<file path="src/rtl/cva6_tlb_sv32_pkg.sv">
// Shared Sv32 types for the fully associative TLB: PTE layout, refill packet and entry tag.
package cva6_tlb_sv32_pkg;

  localparam int unsigned VPN_W      = 10;
  localparam int unsigned PPN_W      = 22;
  localparam int unsigned ASID_MAX_W = 9;
  localparam int unsigned PTE_W      = 32;
  localparam int unsigned UPDATE_W   = 63;

  typedef struct packed {
    logic [PPN_W-1:0] ppn;
    logic [1:0]       rsw;
    logic             d;
    logic             a;
    logic             g;
    logic             u;
    logic             x;
    logic             w;
    logic             r;
    logic             v;
  } pte_t;

  typedef struct packed {
    logic                  valid;
    logic                  is_4M;
    logic [VPN_W-1:0]      vpn1;
    logic [VPN_W-1:0]      vpn0;
    logic [ASID_MAX_W-1:0] asid;
    pte_t                  content;
  } update_t;

  typedef struct packed {
    logic                  valid;
    logic                  is_4M;
    logic [VPN_W-1:0]      vpn1;
    logic [VPN_W-1:0]      vpn0;
    logic [ASID_MAX_W-1:0] asid;
  } tag_t;

endpackage

</file>
<file path="src/rtl/tlb_plru_tree.sv">
// Tree pseudo-LRU replacement state: ENTRIES-1 heap-ordered node bits, 1 = upper half is the victim side.
module tlb_plru_tree #(
  parameter int unsigned ENTRIES = 4
) (
  input  logic                       clk_i,
  input  logic                       rst_ni,
  input  logic                       access_i,
  input  logic [$clog2(ENTRIES)-1:0] access_idx_i,
  output logic [$clog2(ENTRIES)-1:0] victim_o
);
  localparam int unsigned IDX_W = $clog2(ENTRIES);

  logic [ENTRIES-2:0] nodes_q, nodes_d;

  // Every node on the accessed entry's path is turned to point at the other half.
  always_comb begin
    int node;
    nodes_d = nodes_q;
    node    = 0;
    if (access_i) begin
      for (int l = 0; l < int'(IDX_W); l++) begin
        node = (1 << l) - 1 + (int'(access_idx_i) >> (int'(IDX_W) - l));
        nodes_d[node] = ~access_idx_i[int'(IDX_W) - 1 - l];
      end
    end
  end

  always_comb begin
    int node;
    node     = 0;
    victim_o = '0;
    for (int l = 0; l < int'(IDX_W); l++) begin
      victim_o[int'(IDX_W) - 1 - l] = nodes_q[node];
      node = 2 * node + 1 + int'(nodes_q[node]);
    end
  end

  always_ff @(posedge clk_i or negedge rst_ni) begin
    if (!rst_ni) begin
      nodes_q <= '0;
    end else begin
      nodes_q <= nodes_d;
    end
  end

endmodule

</file>
<file path="src/rtl/cva6_tlb_sv32.sv">
// Fully associative Sv32 TLB: combinational lookup, ASID/address flush, refill into lowest free or PLRU entry.
module cva6_tlb_sv32
  import cva6_tlb_sv32_pkg::*;
#(
  parameter int unsigned TLB_ENTRIES = 4,
  parameter int unsigned ASID_WIDTH  = 1
) (
  input  logic                  clk_i,
  input  logic                  rst_ni,
  input  logic                  flush_i,
  input  logic [UPDATE_W-1:0]   update_i,
  input  logic                  lu_access_i,
  input  logic [ASID_WIDTH-1:0] lu_asid_i,
  input  logic [31:0]           lu_vaddr_i,
  output logic [PTE_W-1:0]      lu_content_o,
  input  logic [ASID_WIDTH-1:0] asid_to_be_flushed_i,
  input  logic [31:0]           vaddr_to_be_flushed_i,
  output logic                  lu_is_4M_o,
  output logic                  lu_hit_o
);
  localparam int unsigned IDX_W = $clog2(TLB_ENTRIES);
  localparam logic [ASID_MAX_W-1:0] ASID_MASK = ASID_MAX_W'((1 << ASID_WIDTH) - 1);

  update_t                upd;
  tag_t                   tags_q    [TLB_ENTRIES];
  tag_t                   tags_d    [TLB_ENTRIES];
  pte_t                   content_q [TLB_ENTRIES];
  pte_t                   content_d [TLB_ENTRIES];
  logic [TLB_ENTRIES-1:0] lu_hit;
  logic [TLB_ENTRIES-1:0] flush_hit;
  logic [IDX_W-1:0]       hit_idx, plru_victim, free_idx, victim;
  logic                   all_valid, flush_asid_zero, flush_vaddr_zero;
  logic                   unused_page_offset;

  assign upd                = update_i;
  assign unused_page_offset = ^lu_vaddr_i[11:0];
  assign flush_asid_zero    = (asid_to_be_flushed_i == '0);
  assign flush_vaddr_zero   = (vaddr_to_be_flushed_i == '0);

  always_comb begin
    for (int i = 0; i < int'(TLB_ENTRIES); i++) begin
      lu_hit[i] = tags_q[i].valid
                  && ((tags_q[i].asid == ASID_MAX_W'(lu_asid_i)) || content_q[i].g)
                  && (tags_q[i].vpn1 == lu_vaddr_i[31:22])
                  && (tags_q[i].is_4M || (tags_q[i].vpn0 == lu_vaddr_i[21:12]));
    end
  end

  // Later entries overwrite earlier ones, so the highest hitting index wins.
  always_comb begin
    lu_hit_o     = 1'b0;
    lu_content_o = '0;
    lu_is_4M_o   = 1'b0;
    hit_idx      = '0;
    for (int i = 0; i < int'(TLB_ENTRIES); i++) begin
      if (lu_hit[i]) begin
        lu_hit_o     = 1'b1;
        lu_content_o = content_q[i];
        lu_is_4M_o   = tags_q[i].is_4M;
        hit_idx      = IDX_W'(i);
      end
    end
  end

  always_comb begin
    logic addr_m, asid_m;
    for (int i = 0; i < int'(TLB_ENTRIES); i++) begin
      addr_m = (tags_q[i].vpn1 == vaddr_to_be_flushed_i[31:22])
               && (tags_q[i].is_4M || (tags_q[i].vpn0 == vaddr_to_be_flushed_i[21:12]));
      asid_m = (tags_q[i].asid == ASID_MAX_W'(asid_to_be_flushed_i));
      unique case ({flush_asid_zero, flush_vaddr_zero})
        2'b11:   flush_hit[i] = 1'b1;
        2'b10:   flush_hit[i] = addr_m;
        2'b01:   flush_hit[i] = asid_m && !content_q[i].g;
        default: flush_hit[i] = addr_m && asid_m && !content_q[i].g;
      endcase
    end
  end

  // Scanning downward leaves the lowest invalid index in free_idx.
  always_comb begin
    all_valid = 1'b1;
    free_idx  = '0;
    for (int i = int'(TLB_ENTRIES) - 1; i >= 0; i--) begin
      if (!tags_q[i].valid) begin
        all_valid = 1'b0;
        free_idx  = IDX_W'(i);
      end
    end
  end

  assign victim = all_valid ? plru_victim : free_idx;

  always_comb begin
    tags_d    = tags_q;
    content_d = content_q;
    if (flush_i) begin
      for (int i = 0; i < int'(TLB_ENTRIES); i++) begin
        if (flush_hit[i]) tags_d[i].valid = 1'b0;
      end
    end else if (upd.valid) begin
      tags_d[victim].valid = 1'b1;
      tags_d[victim].is_4M = upd.is_4M;
      tags_d[victim].vpn1  = upd.vpn1;
      tags_d[victim].vpn0  = upd.vpn0;
      tags_d[victim].asid  = upd.asid & ASID_MASK;
      content_d[victim]    = upd.content;
    end
  end

  always_ff @(posedge clk_i or negedge rst_ni) begin
    if (!rst_ni) begin
      for (int i = 0; i < int'(TLB_ENTRIES); i++) begin
        tags_q[i]    <= '0;
        content_q[i] <= '0;
      end
    end else begin
      tags_q    <= tags_d;
      content_q <= content_d;
    end
  end

  tlb_plru_tree #(
    .ENTRIES (TLB_ENTRIES)
  ) i_plru (
    .clk_i        (clk_i),
    .rst_ni       (rst_ni),
    .access_i     (lu_access_i && lu_hit_o),
    .access_idx_i (hit_idx),
    .victim_o     (plru_victim)
  );

endmodule

</file>
<file path="config.mk">
export PLATFORM = asap7
export DESIGN_NAME = cva6_tlb_sv32
export DESIGN_NICKNAME = d
export VERILOG_FILES = /design/src/rtl/cva6_tlb_sv32_pkg.sv /design/src/rtl/tlb_plru_tree.sv /design/src/rtl/cva6_tlb_sv32.sv
export SDC_FILE = /design/constraint.sdc
export NUM_CORES = 1
export LEC_CHECK = 0
export BUFFER_PORTS_ARGS = -buffer_cell BUFx2_ASAP7_75t_R
export CAP_MARGIN = 30
export CORE_MARGIN = 3
export CORE_UTILIZATION = 54
export CORNER = WC
export DETAILED_ROUTE_END_ITERATION = 8
export GPL_TIMING_DRIVEN = 0
export PLACE_DENSITY = 0.79
export RECOVER_POWER = 100
export REMOVE_ABC_BUFFERS = 1
export SLEW_MARGIN = 10
export SYNTH_ARGS = -nofsm -noshare
export SYNTH_HDL_FRONTEND = slang
export SYNTH_SLANG_ARGS = --single-unit
</file>
<file path="constraint.sdc">
# times in ps, capacitances in fF
create_clock -name clk_i -period 460 [get_ports clk_i]
set_clock_uncertainty 10 [all_clocks]
set_input_delay 23 -clock clk_i [delete_from_list [all_inputs] [get_ports clk_i]]
set_output_delay 23 -clock clk_i [all_outputs]
set_load 5 [all_outputs]
</file>
==> results.yml, run 1 <==
logic_synthesis:
  ys_seq_area_share_pct: 43.2
  synth_top_area_share_pct: 43.2
  syn-cell-area_um2: 195
  synthArstFlopShare_pct: 100
  syn_area_per_cell_um2: 0.149
  ys_warn_count: 1
  yosysUniqueCellTypes: 42
  synth_top_area_cell: "DFFASRHQNx1"
  synthFlopType: "DFFASRHQNx1"
  syn_inst: 1313
  ys_ff_latch: 223
  synth_top_cells_by_area: "DFFASRHQNx1, XNOR2x2, AO21x1"
power:
  power-per-cell-area_nw_per_um2: 10000
  max-vdd-ir-drop_uv: 3580
  pwr-share-comb_pct: 49.1
  p_seq_share_pct: 35.9
  p_leak_nw: 3790
  p_int_mw: 1.89
  p_switching_uw: 987
  switching_share_pct: 34.3
  clock_power_share_pct: 15.0
final_layout:
  post-route-cell-area_um2: 288
  final_layout_size_suffix_gt1_share_pct: 51.6
  mostFrequentLayoutCell: "BUFx2"
  final_cell_mix: "BUFx2, DFFASRHQNx1, TIEHIx1"
  syn_to_final_growth_pct: 47.4
  final_net_count: 2269
  final_util_pct: 81.6
  antenna_cells: 0
sta:
  rsz0062_at_grt: "true"
  tightest_slew_ps: 432
  drv_slew: 112
  period_share_pct: 166
  fin_crit_ps: 764
  whs_ps: 11.7
  hold_viol: 0
  max_clock_freq_mhz: 1310
  slew_headroom_pct: -34.9
  finalSetupViolCount: 315
  finalWorstSetupSlack_ps: -304
global_route:
  grt_max_degree: 62
  grt_usage_pct: 11.4
  grt_pass1_vias: 15400
  overflow: 0
  busiest_layer: "M2"
  grt.m2_usage_pct: 24.6
  m3_usage_pct: 23.0
  grtUsagem4_pct: 5.38
  grt_pass1_wl_um: 9050
clock_tree:
  cts_made_buffers: 28
  cts_tree: "built"
  clockBufferDepth: 3
  h-tree-depth: 1
  root_buffer: "BUFx4"
  path_clk_slew_ps: 25
  clock_latency_ps: 159
  clock_sinks: 223
routing:
  first_pass_iters: 6
  finalWirelength_um: 6570
  vias_per_cell: 7.68
  dr_total_vias: 17600
  drc: 0
  wl_per_cell_um: 2.86
  initialDrtViolationCount: 440
  final_antenna_net_count: 0
place:
  gp_congestion: 0.591
  dpl_cell_area_um2: 222
  dp_hpwl_um: 3650
  place_ws_ps: -252
  port_buffers: 146
setup_path:
  end_kind: "primary output"
  ff2ff_setup_slack_ps: -147
  worstSetupPathType: "flop to primary output"
  r2r-end: "content_q[82]"
  rr_worst_depth: 15
  start_kind: "flop"
  reg2reg_from: "i_plru.nodes_q[1]"
  crit_required_ps: 427
  worst-path-max-fanout: 17
  critPathArrivalTime_ps: 731
min_path:
  min_to: "tags_q[88]"
  min_path_type: "input pin to flop"
  hp-start: "update_i[58]"
  hold_depth: 6
die:
  die_height_um: 25.0
  die_width_um: 25.0
  pin_count: 167
  die_area_um2: 626
  start_util_pct: 55.4
  placementRows: 69
  coreArea_um2: 353
job:
  maxCapViolations: 0
run_status:
  status: "complete, but fails checks"
  violations: "slew limit, setup timing"
logic make-up after synthesis:
logic type             count (synthesis)  synth area share, %
AND/OR/NAND/NOR                      423                 19.7
AO/OA/AOI/OAI                        342                 18.6
flip-flops                           223                 43.2
buffers and inverters                171                 5.77
XOR/XNOR                             153                 12.6
other                                  1               0.0224
timing repair:
item / 4_1_cts / 5_1_grt
setup endpoints to repair: 250 / 253
pin swaps: 53 / 70
endpoints found under the hold margin: 332 / 11
setup buffers: 93 / 72
hold buffers: 286 / 5
gates cloned: 12 / 6
stage by stage:
step                setup TNS (ps)  cells  power (mW)
floorplan                  -127113   1436        1.82
CTS                         -21995   2233        2.68
finish                      -34833   2295        2.88
global placement           -249477   1720        1.96
global route                -37553   2295        2.94
detailed placement          -33436   1794        2.00
cell usage after synthesis, types with 29 or more instances:
cell type / number
AND3x1: 58
AO21x1: 178
AOI22x1: 33
BUFx2: 82
DFFASRHQNx1: 223
INVx1: 72
NAND2x1: 75
NOR2x1: 123
OA211x2: 33
OA21x2: 57
OR3x1: 71
OR4x1: 39
XNOR2x2: 117
XOR2x2: 29
sequential cells by signal, indices dropped and copies added (netlist names):
register        count
content_q         128
tags_q             92
i_plru.nodes_q      3
area by class of cell:
type | count | area (um2)
Clock buffer | 50 | 8.03
Clock inverter | 1 | 0.350
Fill cell | 1340 | 65.0
Inverter | 72 | 3.21
Multi-Input combinational cell | 926 | 108
Sequential cell | 223 | 84.5
Tap cell | 138 | 4.02
Tie cell | 223 | 9.75
Timing Repair Buffer | 662 | 70.6
how the worst max path moves through the flow:
stage	startpoint	to	cells after the start	slack (ps)
after floorplan	i_plru.nodes_q[0]	content_q[64]	6	-801
after global placement	i_plru.nodes_q[0]	content_q[64]	6	-1094
after detailed placement	i_plru.nodes_q[0]	content_q[98]	12	-252
after CTS	tags_q[57]	lu_content_o[5]	8	-289
after global routing	tags_q[56]	lu_content_o[13]	8	-315
final	tags_q[52]	lu_content_o[13]	8	-304
critical path: stages, from the launching register on:
cell         delay (ps)
DFFASRHQNx1         121
AND2x2               51
OR5x1                93
OR4x2                81
BUFx12f              37
OR3x1                51
OA211x2              61
AOI22x1              29
BUFx3                45
layer usage:
| metal | wire length, um | share of wire, % | vias to the layer above |
|---|---|---|---|
| M1 | - | - | 5963 |
| M2 | 1890 | 29 | 9413 |
| M3 | 3180 | 48 | 1979 |
| M4 | 1190 | 18 | 260 |
| M5 | 305 | 4.6 | 4 |
| M6 | 6 | 0.091 | 0 |
| M7 | 0 | 0 | - |
power groups by stage:
stage	sequential [mW]	clock (mW)	combinational [mW]
global placement	1.01	0	0.949
finish	1.03	0.433	1.41
CTS	1.00	0.428	1.25
detailed placement	1.01	0	0.990
global route	1.04	0.448	1.45
floorplan	0.969	0	0.854
Note: power is estimated with default switching activity, not from simulation.
==> run 2, diff against run 1 <==
clock period = 688 ps   (was 460 ps; I/O delays follow)
==> results.yml, run 2 (synthesis results as in run 1) <==
sta:
  finalSetupViolCount: 137
  rsz0062_at_grt: "true"
  hold_viol: 0
  max_clock_freq_mhz: 1310
  tightest_slew_ps: 427
  period_share_pct: 111
  slew_headroom_pct: -33.5
  finalWorstSetupSlack_ps: -75.2
  setup_tns_ps: -4609
  drv_slew: 62
  fin_crit_ps: 763
place:
  gp_congestion: 0.591
  dp_hpwl_um: 3650
  port_buffers: 146
final_layout:
  largestRegisters: "content_q (128), tags_q (92), i_plru.nodes_q (3)"
  largest_reg_flops: 128
  final_cell_mix: "BUFx2, DFFASRHQNx1, TIEHIx1"
  fillCellCount: 1726
  max_flop_register: "content_q"
  mostFrequentLayoutCell: "BUFx2"
  syn_to_final_growth_pct: 31.5
  antenna_cells: 0
  final_layout_size_suffix_gt1_share_pct: 44.3
  final_net_count: 2185
setup_path:
  crit_family: "simple AND/OR/NAND/NOR gates"
  crit_chain: "BUFx2 -> NOR2x1 -> OR5x1 -> OR4x1 -> BUFx2 -> AO21x2 -> BUFx6f -> OR3x1 -> AOI22x1 -> BUFx3"
  ff2ff_setup_slack_ps: -69
  crit_required_ps: 644
  end_kind: "primary output"
  path_common_cell: "BUFx2"
  start_kind: "flop"
  cp_slowest_cell: "DFFASRHQNx1"
  critPathArrivalTime_ps: 719
  cpPeakStageDelay_ps: 91
  worst-path-max-fanout: 5
  cp_num_buf_inv: 4
  worstSetupPathType: "flop to primary output"
routing:
  vias_per_cell: 7.48
  drc: 0
  initialDrtViolationCount: 511
  finalWirelength_um: 5760
  wl_per_cell_um: 2.61
  dr_total_vias: 16500
  first_pass_iters: 4
  final_antenna_net_count: 0
die:
  coreArea_um2: 353
  pin_count: 167
  placementRows: 69
  die_area_um2: 626
  die_height_um: 25.0
  die_width_um: 25.0
  start_util_pct: 55.4
clock_tree:
  path_clk_slew_ps: 25
  cts_tree: "built"
  root_buffer: "BUFx4"
  clock_sinks: 223
  clock_latency_ps: 159
  h-tree-depth: 1
  clockBufferDepth: 3
  cts_made_buffers: 28
power:
  p_total_mw: 1.73
  p_leak_nw: 2740
  max-vdd-ir-drop_uv: 2320
  power-per-cell-area_nw_per_um2: 6720
global_route:
  grt_pass1_wl_um: 8430
  overflow: 0
  grt_usage_pct: 10.6
  grt_max_degree: 62
  grt_pass1_vias: 14600
run_status:
  violations: "slew limit, setup timing"
  status: "complete, but fails checks"
min_path:
  min_path_type: "input pin to flop"
job:
  maxCapViolations: 0
run 2: changes by cell type in the layout (fill, tap and decap cells not counted), sizes merged:
cell and delta:
BUF -84
run 2: worst reg2reg max path: cells and delay by family, from the launching register on:
kind | cells | stage delay [ps]
buffers and inverters | 6 | 325
flip-flops | 1 | 106
AO/OA/AOI/OAI | 4 | 164
AND/OR/NAND/NOR | 2 | 120
run 2: path summary, 6_finish.rpt:
path / cells after the start / from / end
max: 10 / tags_q[118] / lu_content_o[26]
min reg2reg: 1 / i_plru.nodes_q[1] / i_plru.nodes_q[1]
min in group asynchronous: 7 / rst_ni / tags_q[17]
min: 6 / update_i[30] / content_q[94]
max reg2reg: 12 / i_plru.nodes_q[0] / content_q[98]
max in group asynchronous: 10 / rst_ni / content_q[40]
run 2: through the flow:
stage,cell area (um2),cells,utilization [%],worst slack (ps),hold WS [ps]
6_report,257,2211,72.8,-75.2,6.38
3_3_place_gp,212,1720,60.0,-866,58.3
4_1_cts,257,2178,72.8,-72.1,0.120
5_1_grt,257,2211,72.8,-91.9,0.0177
2_1_floorplan,197,1436,-,-573,-3.85
3_5_place_dp,222,1794,62.9,-24.1,45.6
run 2: layout make-up:
type                    count  area [um2]  area share [%]
clock inverters             1       0.350           0.136
inverters                  72        3.15            1.22
clock buffers              50        8.03            3.12
flip-flops and latches    223        84.5            32.9
multi-input cells         926         101            39.3
well taps                 138        4.02            1.56
tie cells                 223        9.75            3.79
repair buffers            578        46.2            17.9
run 2: repair_timing:
item,4_1_cts,5_1_grt
hold buffers,292,7
hold endpoints to repair,332,7
pin swaps,18,32
setup endpoints to repair,50,44
gates cloned,8,3
setup buffers,33,23
run 2: routing by layer:
layer  vias to the layer above  track usage (%)  part of all wire, %  routed length (um)
M1                        5794                -                    -                   -
M2                        8896             24.2                   32                1820
M5                           2             2.55                  4.0                 232
M3                        1666             20.7                   47                2700
M7                           -                0                    0                   0
M6                           0                0                    0                   0
M4                         180             4.17                   18                1010
run 2: power breakdown:
| part | leakage, nW | switching, mW | internal, mW | total (mW) |
|---|---|---|---|---|
| Combinational | 2040 | 0.319 | 0.456 | 0.777 |
| Sequential | 545 | 0.150 | 0.513 | 0.664 |
| Clock | 152 | 0.112 | 0.175 | 0.287 |
| Total | 2740 | 0.581 | 1.14 | 1.73 |
==> run 3, diff against run 2 <==
==> constraint.sdc (replaced) <==
# times in ps, capacitances in fF
create_clock -name clk_i -period 688 [get_ports clk_i]
set_clock_uncertainty 10 [all_clocks]
set_input_delay 103.2 -clock clk_i [delete_from_list [all_inputs] [get_ports clk_i]]
set_output_delay 103.2 -clock clk_i [all_outputs]
set_load 5 [all_outputs]
==> results.yml, run 3 (synthesis results as in run 1) <==
run_status:
  status: "complete, but fails checks"
  violations: "slew limit, setup timing"
die:
  die_width_um: 25.0
  start_util_pct: 55.4
  pin_count: 167
  die_height_um: 25.0
  coreArea_um2: 353
  die_area_um2: 626
  placementRows: 69
setup_path:
  end_kind: "primary output"
  critPathArrivalTime_ps: 719
  worstSetupPathType: "flop to primary output"
  reg2reg_from: "i_plru.nodes_q[0]"
  crit_start: "tags_q[52]"
  worst-path-max-fanout: 6
  crit_required_ps: 575
  start_kind: "flop"
clock_tree:
  clock_sinks: 223
  clock_latency_ps: 157
  h-tree-depth: 1
  path_clk_slew_ps: 24
  cts_made_buffers: 28
  root_buffer: "BUFx4"
  cts_tree: "built"
  clockBufferDepth: 3
power:
  clock_power_share_pct: 17.2
  p_seq_share_pct: 39.8
  pwr-share-comb_pct: 43.0
  power-per-cell-area_nw_per_um2: 6810
  p_total_mw: 1.67
  p_leak_nw: 2580
  max-vdd-ir-drop_uv: 2330
  p_switching_uw: 562
  switching_share_pct: 33.7
  p_int_mw: 1.10
sta:
  fin_crit_ps: 832
  finalSetupViolCount: 91
  period_share_pct: 121
  max_clock_freq_mhz: 1200
  finalWorstSetupSlack_ps: -144
  hold_viol: 0
  tightest_slew_ps: 415
  drv_slew: 170
  rsz0062_at_grt: "true"
  setup_tns_ps: -7115
  slew_headroom_pct: -29.6
place:
  port_buffers: 146
  gp_congestion: 0.591
  dp_hpwl_um: 3650
  place_ws_ps: -86.2
final_layout:
  final_cell_mix: "BUFx2, DFFASRHQNx1, TIEHIx1"
  syn_to_final_growth_pct: 25.2
  max_flop_register: "content_q"
  mostFrequentLayoutCell: "BUFx2"
  largestRegisters: "content_q (128), tags_q (92), i_plru.nodes_q (3)"
  final_layout_size_suffix_gt1_share_pct: 39.5
  antenna_cells: 0
  regArea_um2: 84.5
  final_net_count: 2018
  largest_reg_flops: 128
  fillCellCount: 1758
  multiInputGateArea_um2: 101
global_route:
  grt_pass1_vias: 13600
  grt_usage_pct: 10.2
  overflow: 0
  grt_max_degree: 62
  grt_pass1_wl_um: 8060
routing:
  vias_per_cell: 7.62
  wl_per_cell_um: 2.70
  drc: 0
  finalWirelength_um: 5510
  initialDrtViolationCount: 453
  dr_total_vias: 15600
  final_antenna_net_count: 0
  first_pass_iters: 4
min_path:
  min_path_type: "input pin to flop"
  hp-start: "update_i[11]"
job:
  maxCapViolations: 0
[run 3: cell count changes in the layout (fill, tap and decap cells not counted), sizes merged]
cell	change
BUF	-167
[run 3: what timing repair did]
item,in CTS,in global routing
setup buffers,33,21
hold buffers,119,16
endpoints found under the setup margin,50,44
hold endpoints to repair,267,34
pin swaps,18,21
cloned,8,2
[run 3: stage by stage]
step | cells | cell area (um2) | hold slack [ps] | util [%]
floorplan | 1436 | 197 | 65.0 | -
global placement | 1720 | 212 | 86.8 | 60.0
finish | 2044 | 245 | 9.74 | 69.3
CTS | 2005 | 245 | 0.136 | 69.2
global route | 2044 | 245 | 0.183 | 69.3
detailed placement | 1794 | 222 | 86.6 | 62.9
[run 3: cell type report]
cell class / count / area share [%]
clock buffer: 50 / 3.28
clock inverter: 1 / 0.143
inverter: 72 / 1.29
multi-input combinational: 926 / 41.3
sequential: 223 / 34.5
tap: 138 / 1.64
tie: 223 / 3.98
timing repair buffer: 411 / 13.8
[run 3: worst paths after layout]
check                                    endpoint  depth (start not counted)  slack (ps)
worst max-delay path             lu_content_o[11]                          8        -144
worst min-delay path               content_q[107]                          4          10
worst max register to register      content_q[98]                         12         -90
worst min register to register  i_plru.nodes_q[1]                          1          89
max in group asynchronous           content_q[23]                          6          39
min in group asynchronous              tags_q[15]                          4          88
[run 3: power groups by stage]
stage / Sequential [mW] / Clock, mW / Combinational, mW
CTS: 0.662 / 0.286 / 0.709
finish: 0.664 / 0.286 / 0.717
detailed placement: 0.675 / 0 / 0.662
global route: 0.671 / 0.298 / 0.743
floorplan: 0.648 / 0 / 0.571
global placement: 0.674 / 0 / 0.656
[run 3: per-layer routing]
layer,vias up,global-route usage (%),routed length (um)
M7,-,0,0
M6,0,0,2
M5,4,2.43,224
M4,160,4.21,961
M3,1452,19.4,2530
M2,8507,23.7,1790
M1,5459,-,-
[run 3: worst max-delay path: stages, from the launching register on]
cell	delay (ps)
DFFASRHQNx1	117
AND2x2	49
OR5x1	95
OR4x2	89
BUFx6f	39
OR3x1	44
OA211x2	58
AOI22x1	27
BUFx3	44
